--- config.mk ---
export PLATFORM = asap7
export DESIGN_NAME = timer_btn_cond
export DESIGN_NICKNAME = d
export VERILOG_FILES = /design/src/rtl/timer_btn_cond.sv
export SDC_FILE = /design/constraint.sdc
export NUM_CORES = 1
export LEC_CHECK = 0
export ABC_AREA = 1
export BUFFER_PORTS_ARGS = -buffer_cell BUFx2_ASAP7_75t_R
export CAP_MARGIN = 0
export CORE_AREA = 1 1 12.2 9.1
export CORNER = BC
export DETAILED_ROUTE_END_ITERATION = 10
export DIE_AREA = 0 0 13.2 10.1
export PLACE_DENSITY = 0.83
export SLEW_MARGIN = 0
export SYNTH_ARGS = -nofsm -noshare
export SYNTH_HDL_FRONTEND = slang
export SYNTH_SLANG_ARGS = --single-unit
--- constraint.sdc ---
# times in ps, capacitances in fF
create_clock -name clk -period 260 [get_ports clk]
set_clock_uncertainty 20 [all_clocks]
set_input_delay 52 -clock clk [delete_from_list [all_inputs] [get_ports clk]]
set_output_delay 52 -clock clk [all_outputs]
set_load 1 [all_outputs]
--- src/rtl/timer_btn_cond.sv ---
// timer_btn_cond: three-channel button conditioner (sync, debounce, press/release/long-press pulses).
// Define TIMER_BTN_LONG_PRESS_EN to build the per-channel long-press hold counters.
`default_nettype none

module timer_btn_cond #(
   parameter int DEBOUNCE_CYCLES = 20000,
   parameter int LONG_CYCLES     = 10000000
) (
   input  logic       clk,
   input  logic       rst_n,
   input  logic       ena,
   input  logic [2:0] btn_raw,
   output logic [2:0] btn_level,
   output logic [2:0] press_pulse,
   output logic [2:0] release_pulse,
   output logic [2:0] long_pulse,
   output logic       any_press
);

   localparam int              DB_W   = $clog2(DEBOUNCE_CYCLES);
   localparam logic [DB_W-1:0] DB_MAX = DB_W'(DEBOUNCE_CYCLES - 1);
`ifdef TIMER_BTN_LONG_PRESS_EN
   localparam int                HOLD_W   = $clog2(LONG_CYCLES);
   localparam logic [HOLD_W-1:0] HOLD_MAX = HOLD_W'(LONG_CYCLES - 1);
`endif

   logic [2:0] sync_a;
   logic [2:0] sync_b;

   // Synchronisers keep sampling while ena is low so a held button is seen on re-enable.
   always_ff @(posedge clk or negedge rst_n) begin
      if (!rst_n) begin
         sync_a <= '0;
         sync_b <= '0;
      end else begin
         sync_a <= btn_raw;
         sync_b <= sync_a;
      end
   end

   for (genvar i = 0; i < 3; i++) begin : g_ch
      logic [DB_W-1:0] db_cnt;
      logic            level;
      logic            level_q;
      logic            press_q;
      logic            release_q;
      logic            differ;

      assign differ = sync_b[i] ^ level;

      always_ff @(posedge clk or negedge rst_n) begin
         if (!rst_n) begin
            db_cnt    <= '0;
            level     <= 1'b0;
            level_q   <= 1'b0;
            press_q   <= 1'b0;
            release_q <= 1'b0;
         end else if (!ena) begin
            db_cnt    <= '0;
            level     <= 1'b0;
            level_q   <= 1'b0;
            press_q   <= 1'b0;
            release_q <= 1'b0;
         end else begin
            if (!differ) begin
               db_cnt <= '0;
            end else if (db_cnt == DB_MAX) begin
               db_cnt <= '0;
               level  <= ~level;
            end else begin
               db_cnt <= db_cnt + 1'b1;
            end
            level_q   <= level;
            press_q   <= level & ~level_q;
            release_q <= ~level & level_q;
         end
      end

      assign btn_level[i]     = level;
      assign press_pulse[i]   = press_q;
      assign release_pulse[i] = release_q;

`ifdef TIMER_BTN_LONG_PRESS_EN
      logic [HOLD_W-1:0] hold_cnt;
      logic              long_done;
      logic              long_q;

      // Hold count restarts on the first high cycle, saturates, and fires once per press.
      always_ff @(posedge clk or negedge rst_n) begin
         if (!rst_n) begin
            hold_cnt  <= '0;
            long_done <= 1'b0;
            long_q    <= 1'b0;
         end else if (!ena) begin
            hold_cnt  <= '0;
            long_done <= 1'b0;
            long_q    <= 1'b0;
         end else begin
            long_q <= 1'b0;
            if (!level) begin
               hold_cnt  <= '0;
               long_done <= 1'b0;
            end else if (!level_q) begin
               hold_cnt <= '0;
            end else if (hold_cnt != HOLD_MAX) begin
               hold_cnt <= hold_cnt + 1'b1;
            end else if (!long_done) begin
               long_q    <= 1'b1;
               long_done <= 1'b1;
            end
         end
      end

      assign long_pulse[i] = long_q;
`else
      assign long_pulse[i] = 1'b0;
`endif
   end

   assign any_press = |press_pulse;

endmodule

`default_nettype wire

* Word level (Yosys, flattened, before mapping)
Index checks and enable logic that the tools add are counted.
Storage, ports and cells: bits in latches 0, memory bits (read-only) 0, memory bits (writable) 0, register bits 63, input port bits 6, output and inout port bits 13, memories kept 0
Cells by class: reduce and logical (&&, ||, !) cells 4, order comparisons 0, equal/unequal tests 9, $add $sub $neg 3, div/mod/pow operators 0, bitwise gates (word level) 15, multiplexer cells 27, shift-type cells 0, $mul 0
Operator list (number):
- 2-to-1 mux 15 bit | 9
- adder 15 x 1 -> 15 bit, second input constant | 3
- == test 15 bit, second input constant | 3
- 2-to-1 mux 1 bit | 18
- inequality test 2 x 1 -> 1 bit, second input constant | 6
- AND 1 bit | 6
- inverter 1 bit | 6
- AND reduction 2 bit | 3
- OR reduction 3 bit | 1
- XOR 1 bit | 3

* Longest topological paths before layout
Gate-level depths: netlist of the first run.
depth after elaboration 4, mapped depth 8, gate-level depth less buffers 8

* Least setup slack after synthesis of the first run
Ideal clock, no wire load.
kind register to register, from register g_ch[2].db_cnt[0], to register g_ch[2].db_cnt[11], arrival time 163.5 ps, path slack 61.3 ps, required time 224.9 ps, cell stages (with the launch flop) 9, setup time 15.1 ps, path through DFFASRHQNx1 > NOR2x2 > NAND2x2 > INVx4 > NAND2x2 > INVx3 > AOI21x1 > INVx5 > AOI21x1
On the way: longest elaborated chain between the ends 4
Ends and longest elaborated chain:
- start: declaration | RTL line 42 | logic [DB_W-1:0] db_cnt;
- start signal: assignment | RTL line 71 | db_cnt <= db_cnt + 1'b1;
- adder 15 x 1 -> 15 bit / == test 15 bit (equally long branches) | RTL line 71, 67
- 2-to-1 mux 15 bit (*) | RTL line 67 | end else if (db_cnt == DB_MAX) begin
- 2-to-1 mux 15 bit (*) | RTL line 65 | if (!differ) begin
- 2-to-1 mux 15 bit (*) | RTL line 58 | end else if (!ena) begin
Every way passes the cells marked *; elsewhere a longest branch is shown, timed or not. A chain may end at the register's enable or synchronous reset.

* Worst setup path after layout of the first run
from register g_ch[1].db_cnt[7], to register g_ch[1].db_cnt[14]
On the way: longest elaborated chain between the ends 4
Ends and longest elaborated chain (RTL line):
- start: declaration | 42
- start signal: assignment | 71
- adder 15 x 1 -> 15 bit / == test 15 bit (equally long branches) | 71, 67
- 2-to-1 mux 15 bit (*) | 67
- 2-to-1 mux 15 bit (*) | 65
- 2-to-1 mux 15 bit (*) | 58
Marked as above.

==> metrics.md, run 1 <==
| Metric | Value |
|---|---|
| Setup tns final | 0 ps |
| TritonCTS Buffers | 9 |
| Int Power | just over 400 uW |
| Avg WL per Cell | 1.42 um |
| Placed insts | about 470 |
| First-pass iteration count of the detailed router | 2 |
| Via Count | approximately 3000 |
| Top post-synthesis cells by area | DFFASRHQNx1 (47%), NOR2x1 (8.9%), NAND2x1 (5.8%) |
| Status | finished clean |
| H-tree depth | 3 |
| Net Sw Power | ~160 uW |
| CTS tree | done |
| Vias in the first global route | 2825 |
| Sw frac | 0.283 |
| Leakage | approximately 0.026 uW |
| Ports | 19 |
| Initial Util | 0.587 |
| Worst-Skew Late Latency | 46 ps |
| P per Cell Area | 9750 nW/um^2 |
| NumNets Final | 438 |
| Count of final max-slew check failures | 0 |
| #FFs+latches synth | between 60 and 70 |
| Crit start category | flop |
| Post-route DRC | 0 |
| Clock slew at reported path FFs | 16 ps |
| Detailed placement HPWL | around 550 um |
| Fin crit share | 0.857 |
| Largest buffer count on any clock path | 2 |
| Hold Crit Class | in -> async |
| DIE HEIGHT | 10.1 um |
| Finished Layout Cells | roughly 490 |
| Core Area | around 87 um^2 |
| Root Buffer | BUFx4 |
| Area grow syn2layout | 13.6% |
| Port Buffer Count | 15 |
| Post-synth top area cell | DFFASRHQNx1 |
| Filler instances | between 400 and 500 |
| Crit Path Class | reg -> reg |
| CP max FO | 13 |
| Diode count | 0 |
| Final setup fails | 0 |
| Largest net degree at the start of global routing | 44 |
| Synth Cell Area | roughly 50 um^2 |
| Critical Path Sink Type | flop |
| Starting DRT DRC Count | 69 |
| Worst-Margin Slew | around 110 ps |
| Asr flop ratio synth | 1.00 |
| Clock share of power | 0.550 |
| Die area | ~130 um^2 |
| DR vias/cell | between 5 and 6 |
| Cells after Synth | 350 |
| Critical Path RT | 271 ps |
| Detail Route Antenna Nets | 0 |
| Worst rel slew slack | 0.656 |
| Reg power frac | 0.379 |
| Gp weighted congestion | roughly 0.61 |
| Synth unique cells | 28 |
| Avg Synthesized Cell Area | about 0.15 um^2 |
| Max-Cap Viols | 0 |
| Die Wd | roughly 13 um |
| Yosys top cell area share | 0.467 |
| Endpoints failing hold | 0 |
| First-pass GRT wire length | about 1200 um |
| Sequential area share after synthesis | 0.467 |
| Comb pwr share | 0.070 |
| Peak supply drop | ~3900 uV |
| Most used flip-flop cell after synthesis | DFFASRHQNx1 |
| Row cnt | 29 |
| Reg2Reg Depth | 5 |
| Detailed Route WL | 701 um |
| Yosys warns | 1 |
| Worst EP arrival | between 200 and 250 ps |
| TritonCTS sink count | between 60 and 70 |
| Total track usage | 0.0718 |
| Min Tclk post-route | between 200 and 250 ps |
| Share of cells above drive strength 1 | 0.236 |
| RSZ-0062 raised after global routing | no |
| GRT overflow | 0 |
| FMAX | about 4.5 GHz |
-- layout make-up --
cell class | instances | area, um^2 | share of cell area
tie | 66 | 2.89 | 0.0497
timing repair buffer | 23 | 1.75 | 0.0302
clock inverter | 1 | 0.0875 | 0.00151
tap | 58 | 1.69 | 0.0291
multi-input combinational | 216 | 23.4 | 0.403
inverter | 53 | 2.48 | 0.0427
clock buffer | 14 | 1.87 | 0.0322
sequential | 63 | 23.9 | 0.412
-- final timing paths --
| path | startpoint | endpoint | slack (ps) |
|---|---|---|---|
| worst max-delay path | g_ch[1].db_cnt[7] | g_ch[1].db_cnt[14] | 37 |
| worst min-delay path | rst_n | g_ch[0].level_q | 4 |
| worst max register to register | g_ch[1].db_cnt[7] | g_ch[1].db_cnt[14] | 37 |
| worst min register to register | sync_a[0] | sync_b[0] | 11 |
| max in group asynchronous | rst_n | g_ch[2].db_cnt[14] | 155 |
| min in group clk | btn_raw[1] | sync_a[1] | 8 |
-- flip-flops by register name, summed over array words and instances (netlist names) --
register	count
g_ch.db_cnt	45
g_ch.level	3
g_ch.level_q	3
sync_b	3
g_ch.press_q	3
sync_a	3
g_ch.release_q	3
-- placed cells by master (no fill, tap or decap), drive strengths merged --
cell type  netlist  routed
NOR3             1       1
XOR2            18      18
OR4              6       6
OR3              1       1
AOI21           15      15
OA21             9       9
AND3            19      19
NOR2            57      57
NAND3           12      12
AO31             2       2
INV             53      54
DFFASRHQN       63      63
NAND2           39      39
XNOR2            4       4
AND2            17      17
OAI21           13      13
OA211            1       1
BUF             16      37
TIEHI            1      63
AO21             2       2
TIELO            1       3
-- per-layer routing --
metal  wire length, um  global-route usage
M6                   0                   0
M5                  13              0.0216
M3                 344               0.143
M7                   0                   0
M4                  65              0.0289
M2                 277               0.159
-- power by group through the flow --
stage | Clock (uW) | Combinational [uW] | Sequential (uW)
after floorplan | 0 | 27.9 | 220
after global routing | 326 | 42.5 | 215
final | 312 | 39.7 | 215
after detailed placement | 0 | 37.2 | 220
after global placement | 0 | 36.9 | 220
after CTS | 315 | 39.5 | 215
-- synthesized netlist by cell type (all sizes together), types with 2 or more instances --
cell,count
AOI21,15
XNOR2,4
AND2,17
OAI21,13
DFFASRHQN,63
OR4,6
OA21,9
AO21,2
AND3,19
XOR2,18
BUF,16
NAND2,39
INV,53
NOR2,57
AO31,2
NAND3,12
-- critical path, stage by stage, from the launching register on --
cell	delay [ps]
DFFASRHQNx1	61
NAND2x1	19
NOR2x1	11
NAND3x1	27
OAI21x1	44
AOI21x1	20
-- kinds of logic after synthesis --
kind of cell | Yosys count | synth area share
buffers and inverters | 69 | 0.0731
XOR/XNOR | 22 | 0.0691
flip-flops | 63 | 0.467
AND/OR/NAND/NOR | 152 | 0.292
AO/OA/AOI/OAI | 42 | 0.0967
other | 2 | 0.00171
-- stage by stage --
stage / hold slack [ps] / area (um^2) / utilization / worst slack (ps) / total power (uW)
final: 3.98 / 58.0 / 0.666 / 37.2 / 566
after global routing: 2.47 / 58.0 / 0.666 / 30.1 / 583
after CTS: 4.30 / 58.0 / 0.666 / 38.8 / 570
after detailed placement: 11.9 / 55.6 / 0.638 / 40.4 / 258
after global placement: 11.9 / 55.6 / 0.638 / 44.4 / 257
after floorplan: 10.8 / 53.9 / - / 61.3 / 248
-- what timing repair did --
action | 4_1_cts | 5_1_grt
setup buffers | 0 | 0
hold buffers | 7 | 0
hold endpoints to repair | 23 | 0
resized for setup | 0 | 0
Power figures use the tool's default switching activity.
==> run 2: changes to the inputs <==
- CTS_BUF_LIST: unset -> BUFx8_ASAP7_75t_R BUFx16f_ASAP7_75t_R
==> metrics.md, run 2 (same netlist as run 1, synthesis figures left out) <==
| Metric | Value |
|---|---|
| FMAX | between 4 and 5 GHz |
| Gp weighted congestion | just over 0.6 |
| Hold Crit Class | in -> reg |
| Worst EP arrival | 225 ps |
| CTS tree | done |
| Most frequent cells in the layout | DFFASRHQNx1 (63), TIEHIx1 (63), NOR2x1 (52) |
| Vias in the first global route | approximately 2800 |
| Status | finished clean |
| Post-CTS sizing | 0 |
| Critical Path RT | between 200 and 300 ps |
| First-pass GRT wire length | 1210 um |
| Die area | 133 um^2 |
| Clock share of power | 0.552 |
| Detail Route Antenna Nets | 0 |
| P per Cell Area | 9820 nW/um^2 |
| Max-Cap Viols | 0 |
| Die Wd | approximately 13 um |
| Post-layout power | approximately 570 uW |
| Via Count | slightly below 3000 |
| TritonCTS Buffers | 9 |
| Sw frac | 0.293 |
| Leakage | roughly 0.026 uW |
| Port Buffer Count | 15 |
| Root Buffer | BUFx8 |
| Int Power | around 400 uW |
| Largest buffer count on any clock path | 2 |
| Avg WL per Cell | 1.43 um |
| RSZ-0062 raised after global routing | no |
| Diode count | 0 |
| NumNets Final | 435 |
| Reg2Reg Depth | 6 |
| Detailed placement HPWL | 546 um |
| CP startpoint | g_ch[1].db_cnt[0] |
| Net Sw Power | about 170 uW |
| DIE HEIGHT | 10.1 um |
| Total track usage | 0.0713 |
| Area grow syn2layout | 13.4% |
| Max FFs per register | 45 |
| Peak supply drop | 5550 uV |
| Row cnt | 29 |
| Hold path cells | 2 |
| Comb pwr share | 0.068 |
| DR vias/cell | between 5 and 6 |
| Endpoints failing hold | 0 |
| WHS | ~2.8 ps |
| Crit Path Class | reg -> reg |
| Post-route DRC | 0 |
| Setup tns final | 0 ps |
| Starting DRT DRC Count | 80 |
| Count of final max-slew check failures | 0 |
| Detailed Route WL | around 700 um |
| Hold_sp | btn_raw[0] |
| FF-to-FF End | g_ch[1].db_cnt[11] |
| First-pass iteration count of the detailed router | 2 |
| Post CTS Setup Buffer Count | 0 |
| Share of cells above drive strength 1 | 0.229 |
| Reg power frac | 0.380 |
| Worst-Margin Slew | around 110 ps |
| TritonCTS sink count | 63 |
| FF-to-FF setup slack | ~40 ps |
| Placed insts | 472 |
| H-tree depth | 3 |
| Critical Path Sink Type | flop |
| Worst rel slew slack | 0.661 |
| RR Startpoint | g_ch[1].db_cnt[0] |
| Fin crit share | 0.849 |
| Clock slew at reported path FFs | around 11 ps |
| Hold_buf cts | 3 |
| Reg with most FFs | g_ch.db_cnt |
| Filler instances | 434 |
| Core Area | 87.1 um^2 |
| Hold Path Sink | sync_a[0] |
| Largest net degree at the start of global routing | 44 |
| GRT overflow | 0 |
| Crit start category | flop |
| Ports | 19 |
| Min Tclk post-route | roughly 220 ps |
| CP max FO | 13 |
| Finished Layout Cells | 491 |
| Final setup fails | 0 |
| Initial Util | 0.587 |
| Worst-Skew Late Latency | around 40 ps |
[run 2: cell types whose count changed in the layout (fill, tap and decap cells not counted), sizes merged]
| cell | change |
|---|---|
| INV | +4 |
| BUF | -7 |
[run 2: worst max-delay path by stage]
stage,end,slack [ps],depth (start not counted)
after floorplan,g_ch[2].db_cnt[11],61,8
after detailed placement,g_ch[1].db_cnt[11],40,6
after global routing,g_ch[1].db_cnt[14],31,5
after global placement,g_ch[1].db_cnt[11],44,5
final,g_ch[1].db_cnt[11],39,6
after CTS,g_ch[1].db_cnt[13],39,6
[run 2: layer usage]
layer,track usage,wire [um]
M6,0,0
M4,0.0301,71
M3,0.141,341
M2,0.160,275
M5,0.0180,13
M7,0,0
[run 2: area by class of cell]
cell class / instances / area, um^2 / share of cell area
sequential: 63 / 23.9 / 0.412
multi-input combinational: 216 / 23.4 / 0.404
tie: 66 / 2.89 / 0.0498
inverter: 53 / 2.48 / 0.0428
clock buffer: 10 / 1.75 / 0.0302
tap: 58 / 1.69 / 0.0292
timing repair buffer: 20 / 1.53 / 0.0264
clock inverter: 5 / 0.306 / 0.00529
[run 2: through the flow]
stage                      util  setup WS (ps)  area, um^2
after floorplan               -           61.3        53.9
after global placement    0.638           44.4        55.6
after detailed placement  0.638           40.4        55.6
after CTS                 0.664           39.3        57.8
after global routing      0.665           31.0        57.9
final                     0.665           39.3        57.9
[run 2: critical path: stages (launching register included)]
cell,delay [ps]
DFFASRHQNx1,51
NOR2x2,20
NAND2x2,17
NOR2x2,13
NAND2x2,18
OAI21x1,43
AOI21x1,20
[run 2: power groups by stage]
stage                     logic (uW)  clock network [uW]  registers (uW)
after floorplan                 27.9                   0             220
after global placement          36.9                   0             220
after detailed placement        37.2                   0             220
after CTS                       38.3                 318             216
after global routing            41.5                 328             216
final                           38.7                 314             216
